$ cat src/rtl/uart_pkg.sv
// Shared UART constants: byte width and default buffer depth, common to the
// receiver, transmitter and byte FIFO.
package uart_pkg;

  localparam int unsigned UART_DATA_W     = 8;
  localparam int unsigned UART_FIFO_DEPTH = 16;

  typedef logic [UART_DATA_W-1:0] uart_byte_t;

  function automatic int unsigned uart_cnt_w(input int unsigned depth);
    return $clog2(depth) + 1;
  endfunction

endpackage

$ cat src/rtl/uart_fifo_ram.sv
// Byte storage for the UART FIFO: one synchronous write port, one asynchronous
// read port. Contents are intentionally not reset.
module uart_fifo_ram #(
  parameter  int unsigned DEPTH  = 16,
  parameter  int unsigned DATA_W = 8,
  localparam int unsigned AW     = $clog2(DEPTH)
) (
  input  logic              clk,
  input  logic              i_we,
  input  logic [AW-1:0]     i_waddr,
  input  logic [DATA_W-1:0] i_wdata,
  input  logic [AW-1:0]     i_raddr,
  output logic [DATA_W-1:0] o_rdata
);

  logic [DATA_W-1:0] r_mem [DEPTH];

  always_ff @(posedge clk) begin
    if (i_we) r_mem[i_waddr] <= i_wdata;
  end

  assign o_rdata = r_mem[i_raddr];

endmodule

$ cat src/rtl/uart_byte_fifo.sv
// First-word-fall-through byte FIFO between UART receiver and transmitter.
// Define UART_FIFO_STATS_EN to add the saturating drop_count output.
module uart_byte_fifo
  import uart_pkg::*;
#(
  parameter  int unsigned DEPTH  = UART_FIFO_DEPTH,
  parameter  int unsigned DATA_W = UART_DATA_W,
  localparam int unsigned AW     = $clog2(DEPTH),
  localparam int unsigned CW     = $clog2(DEPTH) + 1
) (
  input  logic              clk,
  input  logic              rst_n,
  input  logic [DATA_W-1:0] in_data,
  input  logic              in_valid,
  input  logic              flush,
  output logic [DATA_W-1:0] out_data,
  output logic              out_valid,
  input  logic              out_ready,
  output logic [CW-1:0]     count,
  output logic              full,
  output logic              empty,
  output logic              overflow
`ifdef UART_FIFO_STATS_EN
  ,
  output logic [15:0]       drop_count
`endif
);

  logic [AW-1:0] r_wr_ptr;
  logic [AW-1:0] r_rd_ptr;
  logic [CW-1:0] r_count;
  logic          r_overflow;

  logic w_full;
  logic w_nonempty;
  logic w_pop;
  logic w_push;
  logic w_drop;
  logic w_we;

  assign w_full     = (r_count == CW'(DEPTH));
  assign w_nonempty = (r_count != '0);
  // Pop needs a stored byte, so a push into an empty FIFO never pops that cycle.
  assign w_pop      = w_nonempty && out_ready;
  assign w_push     = in_valid && (!w_full || w_pop);
  assign w_drop     = in_valid && w_full && !w_pop;
  assign w_we       = w_push && !flush;

  uart_fifo_ram #(
    .DEPTH  (DEPTH),
    .DATA_W (DATA_W)
  ) u_ram (
    .clk     (clk),
    .i_we    (w_we),
    .i_waddr (r_wr_ptr),
    .i_wdata (in_data),
    .i_raddr (r_rd_ptr),
    .o_rdata (out_data)
  );

  always_ff @(posedge clk or negedge rst_n) begin
    if (!rst_n) begin
      r_wr_ptr   <= '0;
      r_rd_ptr   <= '0;
      r_count    <= '0;
      r_overflow <= 1'b0;
    end else if (flush) begin
      r_wr_ptr   <= '0;
      r_rd_ptr   <= '0;
      r_count    <= '0;
      r_overflow <= 1'b0;
    end else begin
      if (w_push) r_wr_ptr <= r_wr_ptr + AW'(1);
      if (w_pop)  r_rd_ptr <= r_rd_ptr + AW'(1);
      if (w_push && !w_pop)      r_count <= r_count + CW'(1);
      else if (w_pop && !w_push) r_count <= r_count - CW'(1);
      if (w_drop) r_overflow <= 1'b1;
    end
  end

`ifdef UART_FIFO_STATS_EN
  logic [15:0] r_drop_count;

  always_ff @(posedge clk or negedge rst_n) begin
    if (!rst_n) begin
      r_drop_count <= '0;
    end else if (flush) begin
      r_drop_count <= '0;
    end else if (w_drop && (r_drop_count != '1)) begin
      r_drop_count <= r_drop_count + 16'd1;
    end
  end

  assign drop_count = r_drop_count;
`endif

  assign count     = r_count;
  assign out_valid = w_nonempty;
  assign empty     = !w_nonempty;
  assign full      = w_full;
  assign overflow  = r_overflow;

endmodule

$ cat config.mk
export PLATFORM = asap7
export DESIGN_NAME = uart_byte_fifo
export DESIGN_NICKNAME = d
export VERILOG_FILES = /design/src/rtl/uart_pkg.sv /design/src/rtl/uart_fifo_ram.sv /design/src/rtl/uart_byte_fifo.sv
export SDC_FILE = /design/constraint.sdc
export NUM_CORES = 1
export LEC_CHECK = 0
export BUFFER_PORTS_ARGS = -buffer_cell BUFx2_ASAP7_75t_R
export CORE_MARGIN = 1
export CORE_UTILIZATION = 60
export CORNER = WC
export DETAILED_ROUTE_END_ITERATION = 16
export PLACE_DENSITY = 0.8
export SETUP_SLACK_MARGIN = 40.0
export SLEW_MARGIN = 20
export SYNTH_ARGS = -nofsm -noshare
export SYNTH_HDL_FRONTEND = slang
export SYNTH_SLANG_ARGS = --single-unit
$ cat constraint.sdc
# times in ps, capacitances in fF
create_clock -name clk -period 830 [get_ports clk]
set_input_delay 83 -clock clk [delete_from_list [all_inputs] [get_ports clk]]
set_output_delay 83 -clock clk [all_outputs]
set_load 5 [all_outputs]
$ cat asap7_excerpts/config.mk
# Excerpt of asap7/config.mk
# A value set with ?= is a default, which the design's own settings replace.
export DONT_USE_CELLS          = *x1p*_ASAP7* *xp*_ASAP7*
export DONT_USE_CELLS          += SDF* ICG*
export IO_PLACER_H             ?= M4
export IO_PLACER_V             ?= M5
export MIN_ROUTING_LAYER       ?= M2
export MIN_CLK_ROUTING_LAYER   ?= M4
export MAX_ROUTING_LAYER       ?= M7
$ cat asap7_excerpts/tech.lef
# Excerpt of asap7/lef/asap7_tech_1x_201209.lef
LAYER M2
  TYPE ROUTING ;
  DIRECTION HORIZONTAL ;
  WIDTH 0.018 ;
  PITCH 0.045 0.036 ;
END M2
LAYER M3
  TYPE ROUTING ;
  DIRECTION VERTICAL ;
  PITCH 0.036 ;
  WIDTH 0.018 ;
END M3
LAYER M4
  TYPE ROUTING ;
  DIRECTION HORIZONTAL ;
  PITCH 0.048 ;
  WIDTH 0.024 ;
END M4
LAYER M5
  TYPE ROUTING ;
  DIRECTION VERTICAL ;
  PITCH 0.048 ;
  WIDTH 0.024 ;
END M5
LAYER M6
  TYPE ROUTING ;
  DIRECTION HORIZONTAL ;
  PITCH 0.064 ;
  WIDTH 0.032 ;
END M6
LAYER M7
  TYPE ROUTING ;
  DIRECTION VERTICAL ;
  PITCH 0.064 ;
  WIDTH 0.032 ;
  TYPE ROUTING ;
  DIRECTION VERTICAL ;
END M7
# Excerpt of asap7/lef/asap7sc7p5t_28_R_1x_220121a.lef
SITE asap7sc7p5t
  CLASS CORE ;
  SIZE 0.054 BY 0.270 ;
END asap7sc7p5t
$ cat asap7_excerpts/setRC.tcl
# Excerpt of asap7/setRC.tcl
# Resistance in kohm and capacitance in fF, per um of wire. Final timing uses extracted values instead.
set_layer_rc -layer M2 -resistance 4.62311E-02 -capacitance 1.84542E-01
set_layer_rc -layer M3 -resistance 3.63251E-02 -capacitance 1.53955E-01
set_layer_rc -layer M4 -resistance 2.03083E-02 -capacitance 1.89434E-01
set_layer_rc -layer M5 -resistance 1.93005E-02 -capacitance 1.71593E-01
set_layer_rc -layer M6 -resistance 1.18619E-02 -capacitance 1.76146E-01
set_layer_rc -layer M7 -resistance 1.25311E-02 -capacitance 1.47030E-01
set_wire_rc -signal -resistance 3.23151E-02 -capacitance 1.73323E-01
set_wire_rc -clock -resistance 5.13971E-02 -capacitance 1.44549E-01
$ cat asap7_excerpts/cells.lib
/* Parts of the Liberty data used for synthesis and timing (excerpt, values as in the source). It
   holds, for a selection of cell families, the type with the most total area after synthesis (run
   1). It also covers part of the worst setup path after synthesis (run 1). Delay tables are given
   for some arcs of that path, cut to the rows and columns near its slews and loads. Where several
   tables fit an arc's edges, the slowest sets its delay; tables that set no delay on this path are
   left out. All files have the units and conditions of the first. Other cells, attributes and
   tables are omitted. */
/* asap7/lib/NLDM/asap7sc7p5t_AO_RVT_SS_nldm_211120.lib.gz */
library (asap7sc7p5t_AO_RVT_SS_nldm_211120) {
  delay_model : table_lookup;
  capacitive_load_unit (1,ff);
  leakage_power_unit : "1pW";
  time_unit : "1ps";
  voltage_unit : "1V";
  nom_temperature : 100;
  nom_voltage : 0.63;
  operating_conditions (PVT_0P63V_100C) {
    process : 1;
    temperature : 100;
    voltage : 0.63;
  }
  lu_table_template (delay_template_7x7_x1) {
    variable_1 : input_net_transition;
    variable_2 : total_output_net_capacitance;
  }
  cell (AO21x1_ASAP7_75t_R) {
    area : 0.08748;
    pin (Y) {
      direction : output;
      function : "(A1 * A2) + (B)";
      timing () {
        related_pin : "B";
        timing_sense : positive_unate;
        timing_type : combinational;
        when : "(!A1 * A2)";
        cell_fall (delay_template_7x7_x1) {
          index_1 ("10, 20, 40");
          index_2 ("0.72, 1.44");
          values ( \
            "32.5565, 37.1781", \
            "34.9007, 39.5338", \
            "39.6074, 44.2429" \
          );
        }
      }
    }
    pin (A1) {
      direction : input;
      capacitance : 0.514506;
    }
    pin (A2) {
      direction : input;
      capacitance : 0.528252;
    }
    pin (B) {
      direction : input;
      capacitance : 0.529141;
    }
  }
}
/* asap7/lib/NLDM/asap7sc7p5t_INVBUF_RVT_SS_nldm_220122.lib.gz */
library (asap7sc7p5t_INVBUF_RVT_SS_nldm_211120) {
  lu_table_template (delay_template_7x7_x1) {
    variable_1 : input_net_transition;
    variable_2 : total_output_net_capacitance;
  }
  cell (INVx1_ASAP7_75t_R) {
    area : 0.04374;
    pin (Y) {
      direction : output;
      function : "!A";
      timing () {
        related_pin : "A";
        timing_sense : negative_unate;
        timing_type : combinational;
        cell_rise (delay_template_7x7_x1) {
          index_1 ("10, 20, 40");
          index_2 ("0.72, 1.44");
          values ( \
            "11.7055, 16.4251", \
            "15.21, 20.0288", \
            "20.1677, 26.8262" \
          );
        }
      }
    }
    pin (A) {
      direction : input;
      capacitance : 0.578766;
    }
  }
}
/* asap7/lib/NLDM/asap7sc7p5t_OA_RVT_SS_nldm_211120.lib.gz */
library (asap7sc7p5t_OA_RVT_SS_nldm_211120) {
  cell (OA21x2_ASAP7_75t_R) {
    area : 0.10206;
    leakage_power () {
      value : 2495.68;
    }
    pin (Y) {
      direction : output;
      function : "(A1 * B) + (A2 * B)";
    }
    pin (A1) {
      direction : input;
      capacitance : 0.513005;
    }
    pin (A2) {
      direction : input;
      capacitance : 0.542924;
    }
    pin (B) {
      direction : input;
      capacitance : 0.531608;
    }
  }
}
/* asap7/lib/NLDM/asap7sc7p5t_SEQ_RVT_SS_nldm_220123.lib */
library (asap7sc7p5t_SEQ_RVT_SS_nldm_220123) {
  lu_table_template (delay_template_7x7) {
    variable_1 : input_net_transition;
    variable_2 : total_output_net_capacitance;
  }
  cell (DFFASRHQNx1_ASAP7_75t_R) {
    area : 0.37908;
    pin (QN) {
      direction : output;
      function : "IQN";
      timing () {
        related_pin : "CLK";
        timing_sense : non_unate;
        timing_type : rising_edge;
        cell_rise (delay_template_7x7) {
          index_1 ("5, 10");
          index_2 ("5.76, 11.52, 23.04");
          values ( \
            "119.339, 158.132, 232.379", \
            "121.191, 159.987, 234.236" \
          );
        }
      }
    }
    pin (CLK) {
      direction : input;
      capacitance : 0.433982;
    }
    pin (D) {
      direction : input;
      capacitance : 0.527811;
    }
    pin (RESETN) {
      direction : input;
      capacitance : 0.704025;
    }
    pin (SETN) {
      direction : input;
      capacitance : 1.02641;
    }
    ff (IQN,IQNN) {
      clear : "!SETN";
      clocked_on : "CLK";
      next_state : "!D";
      preset : "!RESETN";
    }
  }
  cell (DFFHQNx1_ASAP7_75t_R) {
    area : 0.2916;
    leakage_power () {
      value : 3148.24;
    }
    pin (QN) {
      direction : output;
      function : "IQN";
    }
    pin (CLK) {
      direction : input;
      capacitance : 0.446638;
    }
    pin (D) {
      direction : input;
      capacitance : 0.524726;
    }
    ff (IQN,IQNN) {
      clocked_on : "CLK";
      next_state : "!D";
    }
  }
}
/* asap7/lib/NLDM/asap7sc7p5t_SIMPLE_RVT_SS_nldm_211120.lib.gz */
library (asap7sc7p5t_SIMPLE_RVT_SS_nldm_211120) {
  lu_table_template (delay_template_7x7_x1) {
    variable_1 : input_net_transition;
    variable_2 : total_output_net_capacitance;
  }
  cell (AND4x1_ASAP7_75t_R) {
    area : 0.10206;
    pin (Y) {
      direction : output;
      function : "(A * B * C * D)";
      timing () {
        related_pin : "B";
        timing_sense : positive_unate;
        timing_type : combinational;
        cell_rise (delay_template_7x7_x1) {
          index_1 ("80, 160");
          index_2 ("0.72, 1.44");
          values ( \
            "57.5649, 64.2542", \
            "70.1957, 77.0123" \
          );
        }
      }
    }
    pin (A) {
      direction : input;
      capacitance : 0.553061;
    }
    pin (B) {
      direction : input;
      capacitance : 0.510941;
    }
    pin (C) {
      direction : input;
      capacitance : 0.507309;
    }
    pin (D) {
      direction : input;
      capacitance : 0.526481;
    }
  }
  cell (FAx1_ASAP7_75t_R) {
    area : 0.20412;
    pin (CON) {
      direction : output;
      function : "(!A * !B) + (!A * !CI) + (!B * !CI)";
      timing () {
        related_pin : "CI";
        timing_sense : negative_unate;
        timing_type : combinational;
        when : "(!A * B)";
        cell_rise (delay_template_7x7_x1) {
          index_1 ("20, 40, 80, 160");
          index_2 ("0.72, 1.44, 2.88");
          values ( \
            "32.0129, 41.5366, 60.1928", \
            "38.159, 47.5405, 66.3862", \
            "48.9991, 60.1423, 78.7871", \
            "62.8874, 77.562, 102.234" \
          );
        }
      }
    }
    pin (SN) {
      direction : output;
      function : "(A * B * !CI) + (A * !B * CI) + (!A * B * CI) + (!A * !B * !CI)";
    }
    pin (A) {
      direction : input;
      capacitance : 1.68142;
    }
    pin (B) {
      direction : input;
      capacitance : 1.83977;
    }
    pin (CI) {
      direction : input;
      capacitance : 1.3961;
    }
  }
  cell (NAND2x1_ASAP7_75t_R) {
    area : 0.08748;
    leakage_power () {
      value : 1019.9;
    }
    pin (Y) {
      direction : output;
      function : "(!A) + (!B)";
    }
    pin (A) {
      direction : input;
      capacitance : 0.924899;
    }
    pin (B) {
      direction : input;
      capacitance : 0.924444;
    }
  }
  cell (NOR2x1_ASAP7_75t_R) {
    area : 0.08748;
    pin (Y) {
      direction : output;
      function : "(!A * !B)";
      timing () {
        related_pin : "B";
        timing_sense : negative_unate;
        timing_type : combinational;
        cell_fall (delay_template_7x7_x1) {
          index_1 ("40, 80, 160");
          index_2 ("1.44, 2.88");
          values ( \
            "25.8017, 33.9297", \
            "35.2207, 46.3748", \
            "48.4326, 64.1508" \
          );
        }
      }
    }
    pin (A) {
      direction : input;
      capacitance : 0.940205;
    }
    pin (B) {
      direction : input;
      capacitance : 0.955654;
    }
  }
}
* Cells and area after synthesis (run 1), for the excerpt's cell types
Instances and area:
- DFFHQNx1 | count 128, total area 37.325 µm²
- NAND2x1 | count 139, total area 12.160 µm²
- OA21x2 | count 83, total area 8.471 µm²
- AO21x1 | count 76, total area 6.648 µm²
- DFFASRHQNx1 | count 14, total area 5.307 µm²
- NOR2x1 | count 49, total area 4.287 µm²
- INVx1 | count 75, total area 3.280 µm²
- AND4x1 | count 8, total area 0.816 µm²
- FAx1 | count 2, total area 0.408 µm²
- types not in the excerpt (26) | count 231, total area 25.384 µm²
- all cells | count 805, total area 104.087 µm²

* Slew, load and delay along the worst setup path after synthesis (run 1)
OpenSTA, ideal clock, no wires.
Start of the path: kind reg-to-reg, launch clock arrival 0.0 ps
Arcs:
- DFFASRHQNx1 | timing arc CLK -> QN, transitions rise -> rise, input transition 0.0 ps, fanout 7, load 6.12 fF, arc delay 119.9 ps, output arrival 119.9 ps
- AND4x1 | timing arc B -> Y, transitions rise -> rise, input transition 105.6 ps, fanout 1, load 1.12 fF, arc delay 65.3 ps, output arrival 185.3 ps
- BUFx6f | timing arc A -> Y, transitions rise -> rise, input transition 30.6 ps, fanout 8, load 6.29 fF, arc delay 34.0 ps, output arrival 219.2 ps
- AO21x1 | timing arc A1 -> Y, transitions rise -> rise, input transition 21.5 ps, fanout 5, load 3.42 fF, arc delay 46.8 ps, output arrival 266.0 ps
- NOR2x1 | timing arc B -> Y, transitions rise -> fall, input transition 55.4 ps, fanout 2, load 2.42 fF, arc delay 35.7 ps, output arrival 301.8 ps
- INVx1 | timing arc A -> Y, transitions fall -> rise, input transition 37.3 ps, fanout 1, load 1.39 fF, arc delay 25.5 ps, output arrival 327.2 ps
- FAx1 | timing arc CI -> CON, transitions rise -> fall, input transition 30.1 ps, fanout 3, load 2.41 fF, arc delay 43.4 ps, output arrival 370.6 ps
- FAx1 | timing arc CI -> CON, transitions fall -> rise, input transition 79.8 ps, fanout 2, load 1.43 fF, arc delay 59.9 ps, output arrival 430.5 ps
- NAND2x1 | timing arc B -> Y, transitions rise -> fall, input transition 84.2 ps, fanout 1, load 0.53 fF, arc delay 21.0 ps, output arrival 451.5 ps
- AO21x1 | timing arc B -> Y, transitions fall -> fall, input transition 24.9 ps, fanout 1, load 0.46 fF, arc delay 34.4 ps, output arrival 485.9 ps
- OA22x2 | timing arc B1 -> Y, transitions fall -> fall, input transition 14.1 ps, fanout 1, load 0.77 fF, arc delay 39.3 ps, output arrival 525.2 ps
- XNOR2x2 | timing arc B -> Y, transitions fall -> rise, input transition 16.2 ps, fanout 1, load 0.49 fF, arc delay 42.2 ps, output arrival 567.4 ps
- AND2x2 | timing arc B -> Y, transitions rise -> rise, input transition 15.6 ps, fanout 1, load 0.53 fF, arc delay 27.8 ps, output arrival 595.2 ps
At the end point: arrival 595.2 ps, data required time 796.1 ps, setup slack 200.9 ps

==> results of run 1 <==
## through the flow
stage / std cells / worst slack [ps] / cell area, um^2 / power [uW] / util
2_1_floorplan: 818 / 201 / 105 / 397 / -
3_3_place_gp: 881 / 166 / 103 / 417 / 0.604
3_5_place_dp: 884 / 149 / 103 / 420 / 0.606
4_1_cts: 917 / 77.7 / 109 / 573 / 0.638
5_1_grt: 927 / 52.7 / 110 / 591 / 0.646
6_report: 927 / 73.1 / 110 / 575 / 0.646
## what timing repair did
| item | 4_1_cts | 5_1_grt |
|---|---|---|
| setup endpoints to repair | 0 | 0 |
| hold buffers | 3 | 0 |
| hold endpoints to repair | 16 | 0 |
## state kept, by name, summed over array words and instances, names as in the netlist
signal and count:
count 5, overflow 1, r_rd_ptr 4, r_wr_ptr 4, u_ram.r_mem 128
## routing by layer
layer	part of all wire	GRT usage	routed length, um
M3	0.53	0.222	992
M6	0	0	0
M5	0.021	0.0246	39
M7	0	0	0
M4	0.079	0.0248	148
M2	0.37	0.225	690
## worst max-delay path by stage
stage	endpoint	slack, ps	cells past startpoint	from
6_report	out_data[0]	73	6	r_rd_ptr[2]
5_1_grt	out_data[0]	53	6	r_rd_ptr[2]
4_1_cts	out_data[0]	78	6	r_rd_ptr[2]
3_5_place_dp	count[3]	149	11	count[2]
3_3_place_gp	count[3]	166	11	count[2]
2_1_floorplan	count[3]	201	12	count[2]
## cells by family (layout without fill, tap and decap cells)
kind of cell,after synthesis,after routing,share of synthesized area
xor gates and xnor gates,6,6,0.00924
adders and majority gates,2,2,0.00392
DFF,142,142,0.410
and+or+nand+nor,264,264,0.230
AOI/OAI and AO/OA,247,247,0.244
buffers and inverters,143,156,0.102
other,1,14,0.000420
## critical path, delay by kind of cell (launching register included)
family,cells,cell delay [ps]
AND/OR/NAND/NOR,2,73
AO/OA/AOI/OAI,2,136
flip-flops,1,168
buffers and inverters,2,170
## cell type report
type | count | area, um^2 | area share
Multi-Input combinational cell | 519 | 50.8 | 0.462
Sequential cell | 142 | 42.6 | 0.388
Clock buffer | 27 | 4.99 | 0.0454
Timing Repair Buffer | 49 | 4.45 | 0.0405
Inverter | 77 | 3.44 | 0.0313
Tap cell | 96 | 2.80 | 0.0255
Tie cell | 14 | 0.612 | 0.00557
Clock inverter | 3 | 0.219 | 0.00199
## where the power goes
group	total (uW)	internal, uW	switching [uW]
registers	222	200	21.7
logic	198	101	96.2
clock network	155	96.5	58.8
## cells in the final DEF, fill, tap and decap left out, types with 8 or more instances in the layout
cell and count:
NAND2x1 139, DFFHQNx1 128, OA21x2 83, AO21x1 76
INVx1 75, OA211x2 56, NOR2x1 49, BUFx2 36
OR3x1 25, OAI21x1 23, BUFx10 19, AND2x2 14
DFFASRHQNx1 14, TIEHIx1 14, BUFx4f 9, AND4x1 8
OR4x1 8
==> results by group, run 1 <==
Outcome
  • Status: complete, no violations

Synthesis
  • Post-synth top cells: NAND2x1 (139), DFFHQNx1 (128), OA21x2 (83)
  • Post-synthesis cell count: slightly above 800
  • Seq/Total Area, Yosys: 0.410
  • Post-synth ARST share: 0.0986
  • Register bit total from synthesis: about 140
  • Post-synth cell types: 35
  • Count leader, synth: NAND2x1
  • Yosys warns: 1
  • Leading area contributor after synthesis: DFFHQNx1
  • Post-synthesis cell area: between 100 and 150 um^2
  • Area share of the largest cell type after synthesis: 0.359
  • Synth Flop Type: DFFHQNx1
  • Synth top area cells: DFFHQNx1 (36%), NAND2x1 (12%), OA21x2 (8.1%), AO21x1 (6.4%), OA211x2 (6.3%)
  • Mean area per synthesized cell: ~0.13 um^2

Global route
  • Global-route wire length before repair: ~3000 um
  • GRT Total Usage: 0.103
  • Overflow after GRT: 0
  • Vias in the first global route: between 6000 and 7000
  • Largest net degree at the start of global routing: 60

Worst hold path
  • Hold Crit Class: in2async

STA
  • Fin Setup TNS: 0 ps
  • Relative slew slack: 0.228
  • RSZ-0062 raised after global routing: no
  • Hold Fails Final Rpt: 0
  • Max Slew Vio Count: 0
  • Clock skew: ~7.6 ps
  • Tcrit/Tclk final: 0.912
  • # setup viols final: 0
  • Max frequency: ~1.3 GHz
  • Worst-margin pin slew: roughly 250 ps
  • Min Hold Slack: between 10 and 15 ps
  • Post-layout min period: 757 ps

Die
  • Die W: roughly 15 um
  • Starting Density: 0.612
  • Top Ports: 30
  • Die area: 230 um^2
  • Core Box Area: around 170 um^2
  • Site Rows: 48
  • Die Y: between 15 and 20 um

Placed design
  • Port buffer count: 29
  • GPL Wtd Cong: ~0.57
  • DP HPWL: around 1300 um

Clock network
  • Root buf cell: BUFx4
  • Number of CTS-inserted buffers: 17
  • Clock transition at the registers of the reported paths: 23 ps
  • Worst-Skew Late Latency: 124 ps
  • Setup bufs post-CTS: 0
  • H-tree Lvls: 4
  • Clock sink total: approximately 140
  • Post-CTS sizing: 0
  • CTS tree: built
  • Max Root-Sink Buffers: 2

Route
  • Vias: roughly 6800
  • Wire per inst: just over 2 um
  • Initial DRC Count: roughly 260
  • Pre-antenna DRT Iters: 4
  • DRC Markers: 0
  • Antenna-violating nets left: 0
  • Routed WL: roughly 1900 um
  • DR vias/cell: 7.31

Worst setup path
  • Max stage delay on crit path: between 150 and 200 ps
  • Critical path type: reg2out
  • CP Cell Sequence: INVx1 -> OA211x2 -> OR3x1 -> AND3x1 -> AO21x1 -> BUFx2
  • Crit-path max FO: 17
  • Startpoint types: register
  • Crit path arrival time: about 670 ps
  • Data required, critical path: approximately 750 ps
  • Slowest cell on the critical path: DFFASRHQNx1
  • CP Capture Type: output port
  • Reg-to-reg startpoint: count[2]
  • Reg-to-reg endpoint: count[3]
  • Reg2reg setup slack: between 100 and 150 ps
  • Worst reg2reg path depth: 11

Finish
  • Share of cells above drive strength 1: 0.306
  • Area grow syn2layout: 5.59%
  • Fillers: slightly above 800
  • Antenna cell count: 0
  • # nets final: 835

Power
  • Max VDD drop: between 1500 and 2000 uV
  • Leakage: 1.34 uW
  • Power density over the cells: between 5000 and 6000 nW/um^2

Flow run
  • Max Cap Violations: 0
No activity file was read; power rests on OpenSTA's default activity.
==> run 2: changes to the inputs <==
Settings changed: ABC_CLOCK_PERIOD_IN_PS set to 830, BUFFER_PORTS_ARGS -buffer_cell BUFx2_ASAP7_75t_R to unset, CAP_MARGIN set to 20, DONT_BUFFER_PORTS set to 1, PLACE_DENSITY 0.8 to 0.78.
==> results by group, run 2 (same netlist as run 1, synthesis figures left out) <==
Global route
  • Global-route wire length before repair: 2960 um (-2.2%)
  • Top Usage Layer GRT: M2
  • GRT Total Usage: 0.101 (-0.00186)
  • Overflow after GRT: 0 (unchanged)
  • GR Layer Usage M3: 0.217 (-0.00505)
  • GR Util M2: 0.223 (-0.00213)
  • M4 usage: 0.0274 (+0.00259)
  • Vias in the first global route: 6090 (-2.5%)
  • Largest net degree at the start of global routing: 97 (+62%)

Clock network
  • Worst-Skew Late Latency: 123 ps (about the same)
  • Clock transition at the registers of the reported paths: 23 ps (about the same)
  • Number of CTS-inserted buffers: 17 (unchanged)
  • H-tree Lvls: 4 (unchanged)
  • Clock sink total: 142 (unchanged)
  • Max Root-Sink Buffers: 2 (unchanged)
  • Root buf cell: BUFx4
  • CTS tree: built
  • Setup bufs post-CTS: 0 (unchanged)

Route
  • DRC Markers: 0 (unchanged)
  • Vias: 6722 (-0.84%)
  • Routed WL: 1850 um (-0.96%)
  • Wire per inst: 2.03 um (+0.56%)
  • DR vias/cell: 7.36 (+0.68%)
  • Initial DRC Count: 193 (-25%)
  • Antenna-violating nets left: 0 (unchanged)
  • Pre-antenna DRT Iters: 4 (unchanged)

Worst setup path
  • CP Capture Type: output port
  • CP Cell Sequence: BUFx6f -> BUFx24 -> BUFx16f -> NAND2x1 -> OA211x2 -> OR3x1 -> OA211x2 -> AO21x1
  • Startpoint types: register
  • CP delay by family, top: compound AO/OA/AOI/OAI gates
  • Max stage delay on crit path: 95 ps (-72 ps)
  • Crit path arrival time: 636 ps (-37 ps)
  • Critical path type: reg2out
  • Crit-path max FO: 45 (+28)
  • CP most frequent cell: OA211x2
  • Crit path buffers/inverters: 3 (+1)
  • Data required, critical path: 747 ps (about the same)
  • Slowest cell on the critical path: DFFASRHQNx1

Power
  • Max VDD drop: 1530 uV (-15%)
  • Combinational share of power: 0.344 (about the same)
  • Sw Pwr: 173 uW (-1.9%)
  • Power density over the cells: 5120 nW/um^2 (-2.2%)
  • Int Pwr: 384 uW (-3.3%)
  • Leakage: 1.33 uW (-1.1%)
  • Clock power share: 0.259 (-0.011)
  • Sequential Power Share: 0.397 (+0.011)
  • Net Sw Frac: 0.310 (+0.00318)
  • Pwr Total: 559 uW (-2.9%)

STA
  • Clock skew: 8.14 ps (+0.510 ps)
  • Post-layout min period: 719 ps (-37.5 ps)
  • Max frequency: 1.39 GHz (+5.2%)
  • Worst-margin pin slew: 245 ps (-1.72 ps)
  • Relative slew slack: 0.233 (+0.00538)
  • Tcrit/Tclk final: 0.867 (-0.0452)
  • Max Slew Vio Count: 0 (unchanged)
  • RSZ-0062 raised after global routing: no
  • Final worst slack: 111 ps (+37.5 ps)
  • Hold Fails Final Rpt: 0 (unchanged)
  • Fin Setup TNS: 0 ps (unchanged)
  • # setup viols final: 0 (unchanged)

Finish
  • Antenna cell count: 0 (unchanged)
  • Final cell utilization of the core: 0.642 (-0.00446)
  • Max reg flops: 128 (unchanged)
  • Largest Register: u_ram.r_mem
  • Commonest non-fill, non-tap cell in the layout: NAND2x1
  • Commonest non-fill, non-tap cells in the layout: NAND2x1 (139), DFFHQNx1 (128), OA21x2 (83), AO21x1 (76), INVx1 (74)
  • Non-Filler Instances: 913 (-1.5%)
  • Share of cells above drive strength 1: 0.295 (-0.0107)
  • # nets final: 819 (-1.9%)
  • Area grow syn2layout: 4.86%

Placed design
  • Dpl cells: 852 (-3.6%)
  • Pre-CTS WS: 142 ps (-7.04 ps)
  • GPL Wtd Cong: 0.572 (about the same)
  • Port buffer count: 0 (-100%)
  • DP HPWL: 1230 um (-2.4%)

Die
  • Site Rows: 48 (unchanged)
  • Die W: 15.2 um (unchanged)
  • Top Ports: 30 (unchanged)
  • Core Box Area: 170 um^2 (unchanged)
  • Die Y: 15.2 um (unchanged)
  • Starting Density: 0.612 (unchanged)
  • Die area: 230 um^2 (unchanged)

Worst hold path
  • Hold Crit Class: in2async

Flow run
  • Max Cap Violations: 0 (unchanged)

Outcome
  • Status: complete, no violations
[run 2: cell count changes in the layout (fill, tap and decap cells not counted)]
cell	delta
BUFx10	-2
BUFx12f	-1
BUFx16f	+2
BUFx2	-16
BUFx3	-5
BUFx4f	+8
BUFx6f	-1
INVx1	-1
INVx2	+1
INVx3	+1
[run 2: layout make-up]
type                       count  area, um^2
fill                         856        60.9
multi-input combinational    519        50.8
sequential                   142        42.6
clock buffer                  28        4.61
timing repair buffer          33        3.98
inverter                      77        3.46
tap                           96        2.80
tie                           14       0.612
clock inverter                 4       0.292
[run 2: worst paths after layout]
path                       slack (ps)                 to  cells past startpoint              start
setup / recovery                  111        out_data[3]                      8        r_rd_ptr[0]
hold / removal                     11           count[2]                      3              rst_n
setup reg to reg                  138           count[3]                     11           count[2]
hold reg to reg                    78  u_ram.r_mem[6][4]                      1  u_ram.r_mem[6][4]
max in group asynchronous         779        r_wr_ptr[3]                      3              rst_n
min in group clk                   17        r_wr_ptr[1]                      2           in_valid
[run 2: through the flow]
step	hold WS (ps)	instance area, um^2
after floorplan	54.8	105
after global placement	55.2	101
after detailed placement	55.2	101
after CTS	8.74	107
after global routing	8.09	109
final	10.9	109
[run 2: routing by layer]
layer	part of all wire	wire, um
M2	0.38	699
M3	0.52	970
M4	0.080	149
M5	0.018	34
M6	0	0
M7	0	0
[run 2: timing repair]
action / in CTS / in global routing
hold endpoints to repair: 156 / 0
hold buffers: 15 / 0
gates resized for setup: 0 / 1
endpoints found under the setup margin: 0 / 4
[run 2: power by group through the flow]
stage                     registers [uW]  logic [uW]  clock network (uW)
after detailed placement             226         179                   0
after CTS                            222         184                 146
final                                222         192                 145
after global routing                 223         201                 151
after floorplan                      224         173                   0
after global placement               226         177                   0
[run 2: worst reg2reg max path, delay by kind of cell, from the launching register on]
kind                     cells  stage delay, ps
AND/OR/NAND/NOR              4             203
AO/OA/AOI/OAI                3             143
flip-flops                   1             131
adder cells (fa/ha/maj)      2             115
XOR/XNOR                     1              43
buffers and inverters        1              30
==> run 3: changes to the inputs <==
Settings changed: CORE_UTILIZATION 60 to 40, PLACE_DENSITY 0.78 to unset.
==> results by group, run 3 (same netlist as run 1, synthesis figures left out) <==
Outcome
  • Status: complete, no violations

STA
  • Max Slew Vio Count: 0 (unchanged)
  • Clock skew: 8.02 ps (-0.120 ps)
  • Max frequency: 1.45 GHz (+4.0%)
  • RSZ-0062 raised after global routing: no
  • Hold Fails Final Rpt: 0 (unchanged)
  • Tcrit/Tclk final: 0.833 (-0.0334)
  • Min Hold Slack: 10.5 ps (-0.363 ps)
  • Post-layout min period: 692 ps (-27.7 ps)
  • # setup viols final: 0 (unchanged)
  • Fin Setup TNS: 0 ps (unchanged)
  • Worst-margin pin slew: 253 ps (+7.19 ps)
  • Relative slew slack: 0.211 (-0.0225)

Placed design
  • DP HPWL: 1240 um (+0.86%)
  • Post-DP Area: 102 um^2 (+0.97%)
  • Port buffer count: 0 (unchanged)
  • GPL Wtd Cong: 0.524 (-8.5%)

Global route
  • Global-route wire length before repair: 3130 um (+5.7%)
  • Largest net degree at the start of global routing: 97 (unchanged)
  • GRT Total Usage: 0.0772 (-0.0234)
  • Overflow after GRT: 0 (unchanged)
  • Vias in the first global route: 5805 (-4.7%)

Worst hold path
  • Hold Crit Class: in2async

Power
  • Max VDD drop: 2860 uV (+87%)
  • Leakage: 1.33 uW (+0.47%)
  • Power density over the cells: 5190 nW/um^2 (+1.4%)
  • Pwr Total: 571 uW (+2.2%)

Clock network
  • Clock sink total: 142 (unchanged)
  • Root buf cell: BUFx4
  • Number of CTS-inserted buffers: 17 (unchanged)
  • H-tree Lvls: 4 (unchanged)
  • CTS tree: built
  • Clock transition at the registers of the reported paths: 23 ps (about the same)
  • Max Root-Sink Buffers: 2 (unchanged)
  • Worst-Skew Late Latency: 125 ps (+2 ps)

Die
  • Site Rows: 59 (+23%)
  • Die Y: 18.1 um (+20%)
  • Die area: 329 um^2 (+43%)
  • Core Box Area: 256 um^2 (+51%)
  • Starting Density: 0.406 (-0.206)
  • Die W: 18.1 um (+20%)
  • Top Ports: 30 (unchanged)

Finish
  • Commonest non-fill, non-tap cells in the layout: NAND2x1 (139), DFFHQNx1 (128), OA21x2 (83), AO21x1 (76), INVx1 (75)
  • Max reg flops: 128 (unchanged)
  • Commonest non-fill, non-tap cell in the layout: NAND2x1
  • Antenna cell count: 0 (unchanged)
  • Final instance area: 110 um^2 (+0.80%)
  • # nets final: 822 (+0.37%)
  • Area grow syn2layout: 5.70%
  • Largest Register: u_ram.r_mem
  • Share of cells above drive strength 1: 0.296 (+0.00136)
  • Fillers: 1322 (+54%)

Route
  • Routed WL: 2040 um (+10%)
  • Wire per inst: 2.17 um (+7.2%)
  • Top sig layer: M5
  • M3 wire length: 954 um (-1.6%)
  • Vias: 6650 (-1.1%)
  • Initial DRC Count: 138 (-28%)
  • DRC Markers: 0 (unchanged)
  • DR vias/cell: 7.09 (-3.7%)
  • DR WL M4: 126 um (-15%)
  • M2 Routed Length: 909 um (+30%)
  • Antenna-violating nets left: 0 (unchanged)
  • Pre-antenna DRT Iters: 4 (unchanged)

Worst setup path
  • Startpoint types: register
  • Data required, critical path: 747 ps (about the same)
  • CP Capture Type: output port
  • Crit path arrival time: 609 ps (-28 ps)
  • Critical path type: reg2out
  • Crit-path max FO: 96 (+110%)

Flow run
  • Max Cap Violations: 0 (unchanged)
run 3: cell count changes in the layout (fill, tap and decap cells not counted), sizes merged:
cell | previous run | this run
BUF | 61 | 67
INV | 81 | 78
run 3: per-layer routing:
layer	track usage	vias to the layer above
M7	0	-
M3	0.147	261
M4	0.0187	47
M1	-	2649
M2	0.191	3693
M5	0.0222	0
M6	0	0
run 3: report_power, final:
| group | internal, uW | switching, uW |
|---|---|---|
| logic | 91.7 | 92.3 |
| registers | 200 | 20.7 |
| clock network | 105 | 60.3 |
| total | 397 | 173 |
run 3: area by class of cell:
| class | instances | area, um^2 | area share |
|---|---|---|---|
| well taps | 118 | 3.44 | 0.0313 |
| flip-flops and latches | 142 | 42.6 | 0.387 |
| inverters | 77 | 3.44 | 0.0313 |
| clock inverters | 1 | 0.0729 | 0.000663 |
| repair buffers | 36 | 3.53 | 0.0321 |
| multi-input cells | 519 | 50.8 | 0.461 |
| tie cells | 14 | 0.612 | 0.00557 |
| clock buffers | 31 | 5.53 | 0.0502 |
run 3: stage by stage:
stage                     setup slack [ps]   util  instances
after floorplan                        201      -        818
after global placement                 156  0.395        875
after detailed placement               150  0.396        877
after CTS                              148  0.422        924
after global routing                   116  0.429        938
final                                  138  0.429        938
run 3: final timing paths:
kind | startpoint | end | slack (ps) | depth (start not counted)
max | r_rd_ptr[0] | out_data[3] | 138 | 6
max reg2reg | count[2] | count[3] | 147 | 11
min | rst_n | count[2] | 11 | 3
min in group clk | in_valid | r_wr_ptr[1] | 14 | 2
min reg2reg | u_ram.r_mem[6][5] | u_ram.r_mem[6][5] | 76 | 1
max in group asynchronous | rst_n | r_rd_ptr[2] | 779 | 3
run 3: worst max-delay path: stages, from the launching register on:
cell	delay, ps
DFFASRHQNx1	93
BUFx6f	95
NAND2x1	27
OA211x2	66
OR3x1	45
OA211x2	57
AO21x1	60
run 3: what timing repair did:
item / in CTS / in global routing
setup buffers: 0 / 0
hold buffers: 15 / 0
endpoints found under the hold margin: 156 / 0
gates resized for setup: 0 / 0
